Note: the PDK is modified. The flow below ran on ASAP7 with modified .lib files, in which the cells' delays, pin capacitances and power were randomly rescaled. The results are therefore not those of the original ASAP7. The other PDK files (.lef, .gds, wire RC) are unchanged.

--- src/rtl/regfile_pkg.sv ---
// Shared types and defaults for the multi-port register file.
package regfile_pkg;

  // Soft-clear engine state.
  typedef enum logic {
    StIdle  = 1'b0,
    StClear = 1'b1
  } clr_state_e;

  localparam int unsigned DefXlen  = 32;
  localparam int unsigned DefNregs = 32;

endpackage

--- src/rtl/regfile_scoreboard.sv ---
// Pending-write scoreboard: one bit per register, set on issue, cleared on
// commit or by the soft-clear sweep.
module regfile_scoreboard
  import regfile_pkg::*;
#(
  parameter int unsigned NRegs   = DefNregs,
  parameter int unsigned AddrW   = $clog2(NRegs),
  parameter bit          ZeroReg = 1'b1
) (
  input  logic             clk_i,
  input  logic             rst_ni,
  input  logic             set_i,
  input  logic [AddrW-1:0] set_addr_i,
  input  logic             wr_clr_i,
  input  logic [AddrW-1:0] wr_addr_i,
  input  logic             sweep_i,
  input  logic [AddrW-1:0] sweep_addr_i,
  output logic [NRegs-1:0] pend_o
);

  logic [NRegs-1:0] pend_d, pend_q;

  // Next pending state; set is applied after the commit clear so a new
  // producer claimed in the same cycle wins.
  always_comb begin
    pend_d = pend_q;
    if (wr_clr_i) begin
      pend_d[wr_addr_i] = 1'b0;
    end
    if (set_i && (set_addr_i != '0)) begin
      pend_d[set_addr_i] = 1'b1;
    end
    if (sweep_i) begin
      pend_d[sweep_addr_i] = 1'b0;
    end
    if (ZeroReg) begin
      pend_d[0] = 1'b0;
    end
  end

  // Pending bit storage.
  always_ff @(posedge clk_i or negedge rst_ni) begin
    if (!rst_ni) begin
      pend_q <= '0;
    end else begin
      pend_q <= pend_d;
    end
  end

  assign pend_o = pend_q;

endmodule

--- src/rtl/regfile_mp.sv ---
// Multi-read-port register file with write bypass, pending-write scoreboard
// and a sequential soft-clear sweep.
module regfile_mp
  import regfile_pkg::*;
#(
  parameter int unsigned XLEN     = DefXlen,
  parameter int unsigned NREGS    = DefNregs,
  parameter int unsigned ADDRW    = $clog2(NREGS),
  parameter int unsigned NRPORTS  = 2,
  parameter bit          BYPASS   = 1'b1,
  parameter bit          ZERO_REG = 1'b1
) (
  input  logic                     clk,
  input  logic                     reset,
  input  logic                     we,
  input  logic [ADDRW-1:0]         waddr,
  input  logic [XLEN-1:0]          wdata,
  input  logic [NRPORTS*ADDRW-1:0] raddr,
  output logic [NRPORTS*XLEN-1:0]  rdata,
  output logic [NRPORTS-1:0]       rpend,
  input  logic                     issue_valid,
  input  logic [ADDRW-1:0]         issue_rd,
  input  logic                     clr_req,
  output logic                     clr_busy
);

  logic [XLEN-1:0]  regs_d [NREGS];
  logic [XLEN-1:0]  regs_q [NREGS];
  clr_state_e       state_d, state_q;
  logic [ADDRW-1:0] cnt_d, cnt_q;
  logic [NREGS-1:0] pend;
  logic             wr_ok;
  logic             issue_ok;
  logic             sweeping;

  assign sweeping = (state_q == StClear);
  assign clr_busy = sweeping;

  // Writes and issues are frozen while the sweep owns the array.
  assign wr_ok    = we && !sweeping && !(ZERO_REG && (waddr == '0));
  assign issue_ok = issue_valid && !sweeping;

  // Clear engine next state: one register per cycle, wrap back to idle.
  always_comb begin
    state_d = state_q;
    cnt_d   = cnt_q;
    unique case (state_q)
      StIdle: begin
        if (clr_req) begin
          state_d = StClear;
          cnt_d   = '0;
        end
      end
      StClear: begin
        cnt_d = cnt_q + 1'b1;
        if (cnt_q == ADDRW'(NREGS - 1)) begin
          state_d = StIdle;
        end
      end
      default: begin
        state_d = StIdle;
        cnt_d   = '0;
      end
    endcase
  end

  // Clear engine state and sweep counter.
  always_ff @(posedge clk or negedge reset) begin
    if (!reset) begin
      state_q <= StIdle;
      cnt_q   <= '0;
    end else begin
      state_q <= state_d;
      cnt_q   <= cnt_d;
    end
  end

  // Storage next state: normal write or sweep clear (never both).
  always_comb begin
    regs_d = regs_q;
    if (wr_ok) begin
      regs_d[waddr] = wdata;
    end
    if (sweeping) begin
      regs_d[cnt_q] = '0;
    end
  end

  // Register array.
  always_ff @(posedge clk or negedge reset) begin
    if (!reset) begin
      for (int i = 0; i < NREGS; i++) begin
        regs_q[i] <= '0;
      end
    end else begin
      regs_q <= regs_d;
    end
  end

  regfile_scoreboard #(
    .NRegs   (NREGS),
    .AddrW   (ADDRW),
    .ZeroReg (ZERO_REG)
  ) u_scoreboard (
    .clk_i        (clk),
    .rst_ni       (reset),
    .set_i        (issue_ok),
    .set_addr_i   (issue_rd),
    .wr_clr_i     (wr_ok),
    .wr_addr_i    (waddr),
    .sweep_i      (sweeping),
    .sweep_addr_i (cnt_q),
    .pend_o       (pend)
  );

  // Per-port read mux with optional same-cycle forwarding.
  for (genvar k = 0; k < NRPORTS; k++) begin : g_rd
    logic [ADDRW-1:0] ra;
    logic             hit;
    assign ra  = raddr[k*ADDRW +: ADDRW];
    // wr_ok already excludes the sweep and writes to a hardwired x0.
    assign hit = BYPASS && wr_ok && (waddr == ra);
    assign rdata[k*XLEN +: XLEN] = (ZERO_REG && (ra == '0)) ? '0 :
                                   hit                       ? wdata : regs_q[ra];
    // A forwarded write retires the outstanding producer this cycle.
    assign rpend[k] = hit ? 1'b0 : pend[ra];
  end

endmodule

--- config.mk ---
export PLATFORM = asap7
export DESIGN_NAME = regfile_mp
export DESIGN_NICKNAME = d
export VERILOG_FILES = /design/src/rtl/regfile_pkg.sv /design/src/rtl/regfile_scoreboard.sv /design/src/rtl/regfile_mp.sv
export SDC_FILE = /design/constraint.sdc
export NUM_CORES = 2
export LEC_CHECK = 0
export ABC_AREA = 1
export BUFFER_PORTS_ARGS = -buffer_cell BUFx3_ASAP7_75t_R
export CORE_MARGIN = 1.2
export CORE_UTILIZATION = 50
export CORNER = WC
export CTS_CLUSTER_SIZE = 20
export DETAILED_ROUTE_END_ITERATION = 10
export PLACE_DENSITY_LB_ADDON = 0.05
export RECOVER_POWER = 50
export SYNTH_ARGS = -nofsm -noshare
export SYNTH_HDL_FRONTEND = slang
export SYNTH_SLANG_ARGS = --single-unit
export WC_NLDM_LIB_FILES = /design/modified/asap7sc7p5t_AO_RVT_SS_nldm_211120.lib /design/modified/asap7sc7p5t_INVBUF_RVT_SS_nldm_220122.lib /design/modified/asap7sc7p5t_OA_RVT_SS_nldm_211120.lib /design/modified/asap7sc7p5t_SIMPLE_RVT_SS_nldm_211120.lib /design/modified/asap7sc7p5t_SEQ_RVT_SS_nldm_220123.lib
--- constraint.sdc ---
# times in ps, capacitances in fF
create_clock -name clk -period 590 [get_ports clk]
set_input_delay 59 -clock clk [delete_from_list [all_inputs] [get_ports clk]]
set_output_delay 59 -clock clk [all_outputs]
set_load 1 [all_outputs]
--- asap7_excerpts/config.mk ---
# From asap7/config.mk (excerpt)
# A value set with ?= is a default, which the design's own settings replace.
export DONT_USE_CELLS          = *x1p*_ASAP7* *xp*_ASAP7*
export DONT_USE_CELLS          += SDF* ICG*
export MIN_ROUTING_LAYER       ?= M2
export MIN_CLK_ROUTING_LAYER   ?= M4
export MAX_ROUTING_LAYER       ?= M7
--- asap7_excerpts/tech.lef ---
# From asap7/lef/asap7_tech_1x_201209.lef (excerpt)
LAYER M1
  TYPE ROUTING ;
  DIRECTION VERTICAL ;
  PITCH 0.036 ;
  WIDTH 0.018 ;
END M1
LAYER M2
  TYPE ROUTING ;
  DIRECTION HORIZONTAL ;
  WIDTH 0.018 ;
  PITCH 0.045 0.036 ;
END M2
LAYER M3
  TYPE ROUTING ;
  DIRECTION VERTICAL ;
  PITCH 0.036 ;
  WIDTH 0.018 ;
END M3
LAYER M4
  TYPE ROUTING ;
  DIRECTION HORIZONTAL ;
  PITCH 0.048 ;
  WIDTH 0.024 ;
END M4
LAYER M5
  TYPE ROUTING ;
  DIRECTION VERTICAL ;
  PITCH 0.048 ;
  WIDTH 0.024 ;
END M5
LAYER M6
  TYPE ROUTING ;
  DIRECTION HORIZONTAL ;
  PITCH 0.064 ;
  WIDTH 0.032 ;
END M6
LAYER M7
  TYPE ROUTING ;
  DIRECTION VERTICAL ;
  PITCH 0.064 ;
  WIDTH 0.032 ;
  TYPE ROUTING ;
  DIRECTION VERTICAL ;
END M7
# From asap7/lef/asap7sc7p5t_28_R_1x_220121a.lef (excerpt)
SITE asap7sc7p5t
  CLASS CORE ;
  SIZE 0.054 BY 0.270 ;
END asap7sc7p5t
--- asap7_excerpts/setRC.tcl ---
# From asap7/setRC.tcl (excerpt)
# kohm/um and fF/um, for estimates until the routed wires are extracted.
set_layer_rc -layer M2 -resistance 4.62311E-02 -capacitance 1.84542E-01
set_layer_rc -layer M3 -resistance 3.63251E-02 -capacitance 1.53955E-01
set_layer_rc -layer M4 -resistance 2.03083E-02 -capacitance 1.89434E-01
set_layer_rc -layer M5 -resistance 1.93005E-02 -capacitance 1.71593E-01
set_layer_rc -layer M6 -resistance 1.18619E-02 -capacitance 1.76146E-01
set_layer_rc -layer M7 -resistance 1.25311E-02 -capacitance 1.47030E-01
set_wire_rc -signal -resistance 3.23151E-02 -capacitance 1.73323E-01
set_wire_rc -clock -resistance 5.13971E-02 -capacitance 1.44549E-01
--- asap7_excerpts/modified/cells.lib ---
/* modified .lib: these are not the original PDK's values */
/* Excerpt of the modified library that the flow read. It holds, for a selection of cell families,
   the type with the most instances after synthesis. It also covers part of the worst setup path
   after layout. Some of that path's arcs have their delay table, with only the index points near
   the path's slews and loads. Of an arc's conditions, only those that set its delay on the path are
   kept. Further tables are examples, with their first few index points only. Units and nominal
   conditions, the same in each file, are given once. Everything else is left out. */
/* /design/modified/asap7sc7p5t_AO_RVT_SS_nldm_211120.lib (modified) */
library (asap7sc7p5t_AO_RVT_SS_nldm_211120) {
  delay_model : table_lookup;
  capacitive_load_unit (1,ff);
  leakage_power_unit : "1pW";
  time_unit : "1ps";
  voltage_unit : "1V";
  input_threshold_pct_fall : 50;
  input_threshold_pct_rise : 50;
  nom_voltage : 0.63;
  output_threshold_pct_fall : 50;
  output_threshold_pct_rise : 50;
  slew_lower_threshold_pct_fall : 10;
  slew_lower_threshold_pct_rise : 10;
  slew_upper_threshold_pct_fall : 90;
  slew_upper_threshold_pct_rise : 90;
  lu_table_template (delay_template_7x7_x1) {
    variable_1 : input_net_transition;
    variable_2 : total_output_net_capacitance;
  }
  cell (AOI21x1_ASAP7_75t_R) {
    area : 0.11664;
    leakage_power () {
      value : 1465.1;
    }
    pin (Y) {
      direction : output;
      function : "(!A1 * !B) + (!A2 * !B)";
      max_capacitance : 23.04;
      timing () {
        related_pin : "B";
        timing_sense : negative_unate;
        timing_type : combinational;
        when : "(A1 * !A2)";
        cell_rise (delay_template_7x7_x1) {
          index_1 ("40, 80");
          index_2 ("0.72, 1.44, 2.88");
          values ( \
            "31.4815, 38.8571, 50.9262", \
            "39.8094, 49.5309, 65.5297" \
          );
        }
      }
    }
    pin (A1) {
      direction : input;
      capacitance : 0.864738;
      rise_capacitance : 0.85748;
      fall_capacitance : 0.864738;
    }
    pin (A2) {
      direction : input;
      capacitance : 0.743696;
      rise_capacitance : 0.743696;
      fall_capacitance : 0.741807;
    }
    pin (B) {
      direction : input;
      capacitance : 0.895734;
      rise_capacitance : 0.895734;
      fall_capacitance : 0.893962;
    }
  }
}
/* /design/modified/asap7sc7p5t_INVBUF_RVT_SS_nldm_220122.lib (modified) */
library (asap7sc7p5t_INVBUF_RVT_SS_nldm_211120) {
  lu_table_template (delay_template_7x7_x1) {
    variable_1 : input_net_transition;
    variable_2 : total_output_net_capacitance;
  }
  cell (BUFx2_ASAP7_75t_R) {
    area : 0.0729;
    leakage_power () {
      value : 2093.35;
    }
    pin (Y) {
      direction : output;
      function : "A";
      max_capacitance : 92.16;
      timing () {
        related_pin : "A";
        timing_sense : positive_unate;
        timing_type : combinational;
        cell_rise (delay_template_7x7_x1) {
          index_1 ("20, 40, 80");
          index_2 ("1.44, 2.88");
          values ( \
            "24.5155, 28.8397", \
            "30.0956, 34.4366", \
            "38.4527, 42.9159" \
          );
        }
      }
    }
    pin (A) {
      direction : input;
      capacitance : 0.572345;
      rise_capacitance : 0.572345;
      fall_capacitance : 0.572204;
    }
  }
  cell (INVx1_ASAP7_75t_R) {
    area : 0.04374;
    leakage_power () {
      value : 487.939;
    }
    pin (Y) {
      direction : output;
      function : "!A";
      max_capacitance : 46.08;
      timing () {
        related_pin : "A";
        timing_sense : negative_unate;
        timing_type : combinational;
        cell_fall (delay_template_7x7_x1) {
          index_1 ("5, 10, 20");
          index_2 ("2.88, 5.76, 11.52, 23.04");
          values ( \
            "20.2849, 35.4475, 65.8417, 126.498", \
            "22.3574, 37.5059, 67.84, 128.383", \
            "26.442, 41.659, 71.9803, 132.464" \
          );
        }
      }
    }
    pin (A) {
      direction : input;
      capacitance : 0.54404;
      rise_capacitance : 0.54404;
      fall_capacitance : 0.543425;
    }
  }
}
/* /design/modified/asap7sc7p5t_OA_RVT_SS_nldm_211120.lib (modified) */
library (asap7sc7p5t_OA_RVT_SS_nldm_211120) {
  lu_table_template (delay_template_7x7_x1) {
    variable_1 : input_net_transition;
    variable_2 : total_output_net_capacitance;
  }
  power_lut_template (power_template_7x7_x1) {
    variable_1 : input_transition_time;
    variable_2 : total_output_net_capacitance;
  }
  cell (OAI21x1_ASAP7_75t_R) {
    area : 0.11664;
    leakage_power () {
      value : 1470.09;
    }
    pin (Y) {
      direction : output;
      function : "(!A1 * !A2) + (!B)";
      max_capacitance : 46.08;
      timing () {
        related_pin : "B";
        timing_sense : negative_unate;
        timing_type : combinational;
        when : "(!A1 * A2)";
        cell_fall (delay_template_7x7_x1) {
          index_1 ("80, 160, 320");
          index_2 ("0.72, 1.44");
          values ( \
            "29.0005, 35.3026", \
            "38.6105, 47.007", \
            "52.0401, 63.2368" \
          );
        }
      }
      internal_power () {
        related_pin : "B";
        when : "(!A1 * A2)";
        rise_power (power_template_7x7_x1) {
          index_1 ("5, 10, 20");
          index_2 ("0.72, 1.44");
          values ( \
            "0.528435, 0.535047", \
            "0.519043, 0.52564", \
            "0.506375, 0.515263" \
          );
        }
      }
    }
    pin (A1) {
      direction : input;
      capacitance : 0.822592;
      rise_capacitance : 0.822592;
      fall_capacitance : 0.814784;
    }
    pin (A2) {
      direction : input;
      capacitance : 0.699494;
      rise_capacitance : 0.699494;
      fall_capacitance : 0.697999;
    }
    pin (B) {
      direction : input;
      capacitance : 0.934048;
      rise_capacitance : 0.933312;
      fall_capacitance : 0.934048;
    }
  }
}
/* /design/modified/asap7sc7p5t_SIMPLE_RVT_SS_nldm_211120.lib (modified) */
library (asap7sc7p5t_SIMPLE_RVT_SS_nldm_211120) {
  lu_table_template (delay_template_7x7_x1) {
    variable_1 : input_net_transition;
    variable_2 : total_output_net_capacitance;
  }
  power_lut_template (power_template_7x7_x1) {
    variable_1 : input_transition_time;
    variable_2 : total_output_net_capacitance;
  }
  cell (AND2x2_ASAP7_75t_R) {
    area : 0.08748;
    leakage_power () {
      value : 2258.46;
    }
    pin (Y) {
      direction : output;
      function : "(A * B)";
      max_capacitance : 92.16;
    }
    pin (A) {
      direction : input;
      capacitance : 0.519095;
      rise_capacitance : 0.519095;
      fall_capacitance : 0.507099;
    }
    pin (B) {
      direction : input;
      capacitance : 0.56885;
      rise_capacitance : 0.56827;
      fall_capacitance : 0.56885;
    }
  }
  cell (AND3x1_ASAP7_75t_R) {
    area : 0.08748;
    pin (Y) {
      direction : output;
      function : "(A * B * C)";
      max_capacitance : 46.08;
      timing () {
        related_pin : "A";
        timing_sense : positive_unate;
        timing_type : combinational;
        cell_fall (delay_template_7x7_x1) {
          index_1 ("40, 80");
          index_2 ("2.88, 5.76, 11.52");
          values ( \
            "39.4938, 52.4181, 78.1958", \
            "46.8798, 59.9908, 85.3807" \
          );
        }
      }
    }
    pin (A) {
      direction : input;
      capacitance : 0.636455;
      rise_capacitance : 0.634573;
      fall_capacitance : 0.636455;
    }
    pin (B) {
      direction : input;
      capacitance : 0.592914;
      rise_capacitance : 0.592914;
      fall_capacitance : 0.582301;
    }
    pin (C) {
      direction : input;
      capacitance : 0.591998;
      rise_capacitance : 0.591998;
      fall_capacitance : 0.579334;
    }
  }
  cell (NAND2x1_ASAP7_75t_R) {
    area : 0.08748;
    leakage_power () {
      value : 632.338;
    }
    pin (Y) {
      direction : output;
      function : "(!A) + (!B)";
      max_capacitance : 46.08;
      timing () {
        related_pin : "A";
        timing_sense : negative_unate;
        timing_type : combinational;
        cell_rise (delay_template_7x7_x1) {
          index_1 ("80, 160, 320");
          index_2 ("0.72, 1.44");
          values ( \
            "32.1369, 38.7375", \
            "43.6573, 52.7132", \
            "59.7399, 71.9595" \
          );
        }
      }
    }
    pin (A) {
      direction : input;
      capacitance : 0.850907;
      rise_capacitance : 0.850907;
      fall_capacitance : 0.821026;
    }
    pin (B) {
      direction : input;
      capacitance : 0.850488;
      rise_capacitance : 0.850404;
      fall_capacitance : 0.850488;
    }
  }
  cell (NOR2x1_ASAP7_75t_R) {
    area : 0.08748;
    leakage_power () {
      value : 1217.28;
    }
    pin (Y) {
      direction : output;
      function : "(!A * !B)";
      max_capacitance : 46.08;
      timing () {
        related_pin : "A";
        timing_sense : negative_unate;
        timing_type : combinational;
        cell_rise (delay_template_7x7_x1) {
          index_1 ("5, 10");
          index_2 ("0.72, 1.44");
          values ( \
            "11.5741, 15.4337", \
            "12.9287, 16.817" \
          );
        }
      }
      internal_power () {
        related_pin : "B";
        rise_power (power_template_7x7_x1) {
          index_1 ("5, 10");
          index_2 ("0.72, 1.44");
          values ( \
            "0.241735, 0.245253", \
            "0.235254, 0.239474" \
          );
        }
      }
    }
    pin (A) {
      direction : input;
      capacitance : 0.846185;
      rise_capacitance : 0.821783;
      fall_capacitance : 0.846185;
    }
    pin (B) {
      direction : input;
      capacitance : 0.860089;
      rise_capacitance : 0.860089;
      fall_capacitance : 0.858538;
    }
  }
  cell (OR3x1_ASAP7_75t_R) {
    area : 0.08748;
    leakage_power () {
      value : 1321.91;
    }
    pin (Y) {
      direction : output;
      function : "(A) + (B) + (C)";
      max_capacitance : 46.08;
      timing () {
        related_pin : "A";
        timing_sense : positive_unate;
        timing_type : combinational;
        cell_rise (delay_template_7x7_x1) {
          index_1 ("5, 10");
          index_2 ("0.72, 1.44, 2.88");
          values ( \
            "17.5182, 21.9562, 30.4603", \
            "19.1064, 23.5662, 32.1104" \
          );
        }
      }
    }
    pin (A) {
      direction : input;
      capacitance : 0.609589;
      rise_capacitance : 0.609589;
      fall_capacitance : 0.608767;
    }
    pin (B) {
      direction : input;
      capacitance : 0.567102;
      rise_capacitance : 0.559783;
      fall_capacitance : 0.567102;
    }
    pin (C) {
      direction : input;
      capacitance : 0.567681;
      rise_capacitance : 0.557764;
      fall_capacitance : 0.567681;
    }
  }
  cell (TIEHIx1_ASAP7_75t_R) {
    area : 0.04374;
    leakage_power () {
      value : 0.665827;
    }
    pin (H) {
      direction : output;
      function : "1";
    }
  }
  cell (XNOR2x2_ASAP7_75t_R) {
    area : 0.16038;
    leakage_power () {
      value : 3181.56;
    }
    pin (Y) {
      direction : output;
      function : "(A * B) + (!A * !B)";
      max_capacitance : 92.16;
      timing () {
        related_pin : "A";
        timing_sense : positive_unate;
        timing_type : combinational;
        when : "B";
        cell_rise (delay_template_7x7_x1) {
          index_1 ("5, 10");
          index_2 ("1.44, 2.88, 5.76");
          values ( \
            "23.8472, 28.2482, 35.8523", \
            "24.8368, 29.2394, 36.8443" \
          );
        }
      }
    }
    pin (A) {
      direction : input;
      capacitance : 1.00143;
      rise_capacitance : 1.00053;
      fall_capacitance : 1.00143;
    }
    pin (B) {
      direction : input;
      capacitance : 0.953258;
      rise_capacitance : 0.953258;
      fall_capacitance : 0.858749;
    }
  }
}
/* /design/modified/asap7sc7p5t_SEQ_RVT_SS_nldm_220123.lib (modified) */
library (asap7sc7p5t_SEQ_RVT_SS_nldm_220123) {
  lu_table_template (delay_template_7x7) {
    variable_1 : input_net_transition;
    variable_2 : total_output_net_capacitance;
  }
  power_lut_template (passive_power_template_7x1) {
    variable_1 : input_transition_time;
  }
  cell (DFFASRHQNx1_ASAP7_75t_R) {
    area : 0.37908;
    leakage_power () {
      value : 2282.5;
    }
    pin (QN) {
      direction : output;
      function : "IQN";
      max_capacitance : 46.08;
      timing () {
        related_pin : "CLK";
        timing_sense : non_unate;
        timing_type : rising_edge;
        cell_rise (delay_template_7x7) {
          index_1 ("10, 20");
          index_2 ("1.44, 2.88, 5.76");
          values ( \
            "85.3986, 98.8772, 121.191", \
            "89.1247, 102.605, 124.919" \
          );
        }
      }
    }
    pin (CLK) {
      direction : input;
      capacitance : 0.516439;
      rise_capacitance : 0.516439;
      fall_capacitance : 0.515741;
      internal_power () {
        when : "(!D * !RESETN * !SETN * !QN)";
        rise_power (passive_power_template_7x1) {
          index_1 ("5, 10");
          values ( \
            "0.307789, 0.305509" \
          );
        }
      }
    }
    pin (D) {
      direction : input;
      capacitance : 0.628095;
      rise_capacitance : 0.628095;
      fall_capacitance : 0.620815;
    }
    pin (RESETN) {
      direction : input;
      capacitance : 0.83779;
      rise_capacitance : 0.83779;
      fall_capacitance : 0.834269;
    }
    pin (SETN) {
      direction : input;
      capacitance : 1.22143;
      rise_capacitance : 1.22143;
      fall_capacitance : 1.22082;
    }
    ff (IQN,IQNN) {
      clear : "!SETN";
      clocked_on : "CLK";
      next_state : "!D";
      preset : "!RESETN";
    }
  }
}
# results with the modified .lib
* Cells and area after synthesis, for the excerpt's cell types *
cells by type
  library cell      number  area (um2)
  OAI21x1           2,165   252.526
  NOR2x1            1,351   118.185
  BUFx2             1,157   84.345
  DFFASRHQNx1       1,061   402.204
  AOI21x1           919     107.192
  INVx1             868     37.966
  NAND2x1           633     55.375
  AND2x2            447     39.104
  AND3x1            368     32.193
  OR3x1             26      2.274
  XNOR2x2           6       0.962
  TIEHIx1           1       0.044
  other types (24)  860     91.723
  all cells         9,862   1,224.093

* Worst setup path after layout, arc by arc *
Loads are pin plus wire capacitance. Wire resistance can move a delay away from a plain table lookup.

launch
  path kind = flip-flop to flip-flop
  launch clock arrival = 113.6 ps

arcs
  library cell  timing arc  edge in and out  input wire delay (ps)  input transition (ps)  fanout  output load (fF)  arc delay (ps)
  DFFASRHQNx1   CLK to QN   rise to rise     0.0                    18.8                   2       2.46              98.1
  BUFx2         A to Y      rise to rise     0.1                    56.8                   2       1.22              32.9
  INVx1         A to Y      rise to fall     0.1                    13.5                   7       6.43              41.9
  AND3x1        A to Y      fall to fall     0.4                    77.7                   8       10.19             78.2
  NAND2x1       A to Y      fall to rise     1.6                    104.4                  1       0.70              35.5
  BUFx3         A to Y      rise to rise     0.0                    37.1                   33      57.24             104.2
  OAI21x1       B to Y      rise to fall     45.4                   285.9                  1       0.98              53.1
  AOI21x1       B to Y      fall to rise     0.1                    63.0                   1       0.83              37.6

end of the path
  data arrival time = 642.8 ps
  data required time = 655.8 ps
  path slack = 13.0 ps

# results with the modified .lib
==> results by group <==
Outcome
  • Status: finished, violations left
  • Failing checks: max-slew violations

Worst setup path
  • Reg2Reg Depth: 7
  • Critical-path maximum fanout: 33
  • Reg-to-reg slack, setup: about 13 ps
  • Crit path kind: reg -> reg
  • Crit. Startpoint: clr_busy
  • Crit. End Element: flop
  • CP arrival: between 600 and 700 ps
  • End point of the critical path: regs_q[100]
  • Worst Path Required: 656 ps
  • Reg-to-reg endpoint: regs_q[100]
  • RR Startpoint: clr_busy
  • Worst setup SP type: flop

Die
  • Ports: 124
  • Die height: 51.9 um
  • Core area: 0.00243 mm^2
  • DIE WIDTH: between 50 and 60 um
  • Std cell rows: 182
  • Die area: roughly 0.0027 mm^2
  • Initial core utilization: 50.4%

Cells and area
  • Utilization after layout: 52.6%
  • Nets: 10.3k
  • Ant. Diodes: 0
  • Syn-to-layout area delta: 4.29%
  • Fillers: 13.2k
  • Share of cells above drive strength 1: 16.1%
  • Register area: 402 um^2
  • Area occupied by multi-input gates: 682 um^2
  • Post-Layout Inst Area: 0.00128 mm^2
  • Post-Layout Cell Count: about 11k

STA
  • Final setup vio count: 0
  • Post-route setup TNS: 0 ps
  • Hold_ws: about 20 ps
  • RSZ-0062 raised after global routing: no
  • Worst Skew: 12.5 ps
  • Slew HR: -97.2%
  • Slack of the critical path: 13.0 ps
  • Slew Limit Fails: 629
  • Worst slew pin tran: roughly 630 ps
  • Period minus WS final: 577 ps
  • Period utilization: a little under 100%
  • Fin. Hold Viols: 0
  • Max Fclk: 1.73 GHz

Clock network
  • Clock root cell: BUFx16f
  • Longest Clk Path Bufs: 3
  • Worst-skew pair later-pin latency: 114 ps
  • Clk sinks: 1061
  • Number of buffers created by CTS: between 60 and 70
  • H-tree depth: 3
  • CTS tree: done
  • Clock-pin slew on the worst setup and hold paths: 19 ps

Placement
  • Port bufs: 123
  • DP Worst Slack: 49.1 ps
  • Gp weighted congestion: 0.610
  • DP Wirelength: 26300 um
  • Placed inst area: 0.00124 mm^2
  • DP Cell Count: roughly 11k

GRT
  • M4 Usage GRT: 5.75%
  • First-pass GRT wire length: approximately 57000 um
  • GR M3 Demand/Resource: 37.3%
  • GRT Util Overall: between 10% and 20%
  • Global routing's busiest layer: M2
  • GRT Residual Overflow: 0
  • M2 Use GR: 42.3%
  • Vias in the first global route: 78.8k
  • Largest net degree at the start of global routing: between 100 and 150

Synthesis
  • Post-synth cell types: 36
  • Sequential element share of the synthesized area: about a third
  • Syn Std Cell Area: 0.00122 mm^2
  • Seq cells post-synth: 1061
  • YS warnings: 1
  • Synthesized area per cell: about 0.12 um^2
  • Post-synthesis cell count: between 9k and 10k

Run
  • Max_cap viols: 0

Pwr
  • Maximum VDD drop: 0.00317 V
  • Power per cell area: 5910 mW/mm^2
  • Power Total: 7.54 mW
  • Pleak: 10600 nW

Drt
  • DRC violations left: 0
  • First-pass DRT Iterations: 5
  • DR vias: about 96k
  • WL/cell: 3.90 um
  • Starting DRT DRC Count: 1488
  • Routed wire length: 41900 um
  • Vias per cell: approximately 9.0
  • Routed Antenna Nets: 0

Worst hold path
  • Hold Path Class: in -> reg
worst min-delay path by stage:
stage	start	endpoint	depth (start not counted)
2_1_floorplan	reset	clr_busy	0
3_3_place_gp	reset	regs_q[612]	1
3_5_place_dp	regs_q[996]	regs_q[996]	1
4_1_cts	issue_rd[2]	u_scoreboard.pend_o[12]	3
5_1_grt	issue_rd[2]	u_scoreboard.pend_o[12]	3
6_report	issue_rd[2]	u_scoreboard.pend_o[12]	3
critical path: stages (launching register included):
cell and delay, ps:
DFFASRHQNx1 98, BUFx2 33, INVx1 42, AND3x1 78
NAND2x1 35, BUFx3 104, OAI21x1 53, AOI21x1 38
registers in the layout (all words and copies together), names as in the netlist:
register / count
regs_q: 1024
u_scoreboard.pend_o: 31
cnt_q: 5
clr_busy: 1
timing repair:
item                       4_1_cts  5_1_grt
pin swaps                        2        2
setup endpoints to repair       66       30
hold buffers                    40        0
hold endpoints to repair       158        0
setup buffers                    5        5
power breakdown:
part | switching, mW | internal, mW
Sequential | 0.256 | 2.42
Combinational | 1.33 | 1.45
Clock | 0.733 | 1.34
Total | 2.32 | 5.21
per-layer routing:
metal | share of wire, % | routed length (um)
M2 | 34 | 14300
M3 | 49 | 20600
M4 | 14 | 6060
M5 | 2.1 | 879
M6 | 0.072 | 30
M7 | 0 | 0
cells in the final DEF (no fill, tap or decap), types with 119 or more instances in the layout:
cell / count
AOI21x1: 919
NOR2x1: 1349
AND2x2: 447
TIEHIx1: 1061
BUFx3: 181
DFFASRHQNx1: 1061
NAND2x1: 633
INVx1: 845
AND3x1: 368
BUFx2: 202
AO21x1: 119
OAI21x1: 2165
OA21x2: 371
final cells by class:
class	count	area share [%]
multi-input cells	6595	53.4
flip-flops and latches	1061	31.5
repair buffers	563	4.62
tie cells	1061	3.64
inverters	881	3.12
clock buffers	73	2.42
well taps	456	1.04
clock inverters	47	0.248
cells in the mapped netlist:
cell / number / share of area, %
TIEHIx1: 1 / 0.0036
AND3x2: 1 / 0.0083
OA21x2: 371 / 3.1
XNOR2x2: 6 / 0.079
BUFx12f: 4 / 0.086
AND4x1: 9 / 0.075
NOR2x1: 1351 / 9.7
NOR3x1: 3 / 0.039
DFFASRHQNx1: 1061 / 33
INVx2: 11 / 0.052
AOI211x1: 44 / 0.63
BUFx3: 122 / 0.87
OR5x1: 2 / 0.019
AO21x1: 119 / 0.85
OAI22x1: 2 / 0.024
INVx3: 1 / 0.0060
AND5x1: 6 / 0.057
INVx1: 868 / 3.1
AOI21x1: 919 / 8.8
NAND2x1: 633 / 4.5
OAI21x1: 2165 / 21
NAND2x2: 2 / 0.024
AOI22x1: 1 / 0.012
BUFx2: 1157 / 6.9
NAND3x1: 10 / 0.13
OA211x2: 96 / 0.91
NAND3x2: 1 / 0.024
BUFx6f: 14 / 0.17
AND2x2: 447 / 3.2
OR2x2: 3 / 0.021
AND2x4: 6 / 0.071
XOR2x2: 4 / 0.052
AND3x1: 368 / 2.6
BUFx4f: 27 / 0.26
INVx4: 1 / 0.0071
OR3x1: 26 / 0.19
cells by family (layout without fill, tap and decap cells):
group                  count (synthesis)  after routing  synth area share (%)
other                                  1           1061               0.00357
flip-flops                          1061           1061                  32.9
buffers and inverters               2205           1564                  11.4
AND/OR/NAND/NOR                     2868           2868                  20.7
XOR/XNOR                              10             10                 0.131
AO/OA/AOI/OAI                       3717           3717                  34.9
(Power assumes the default switching activity.)
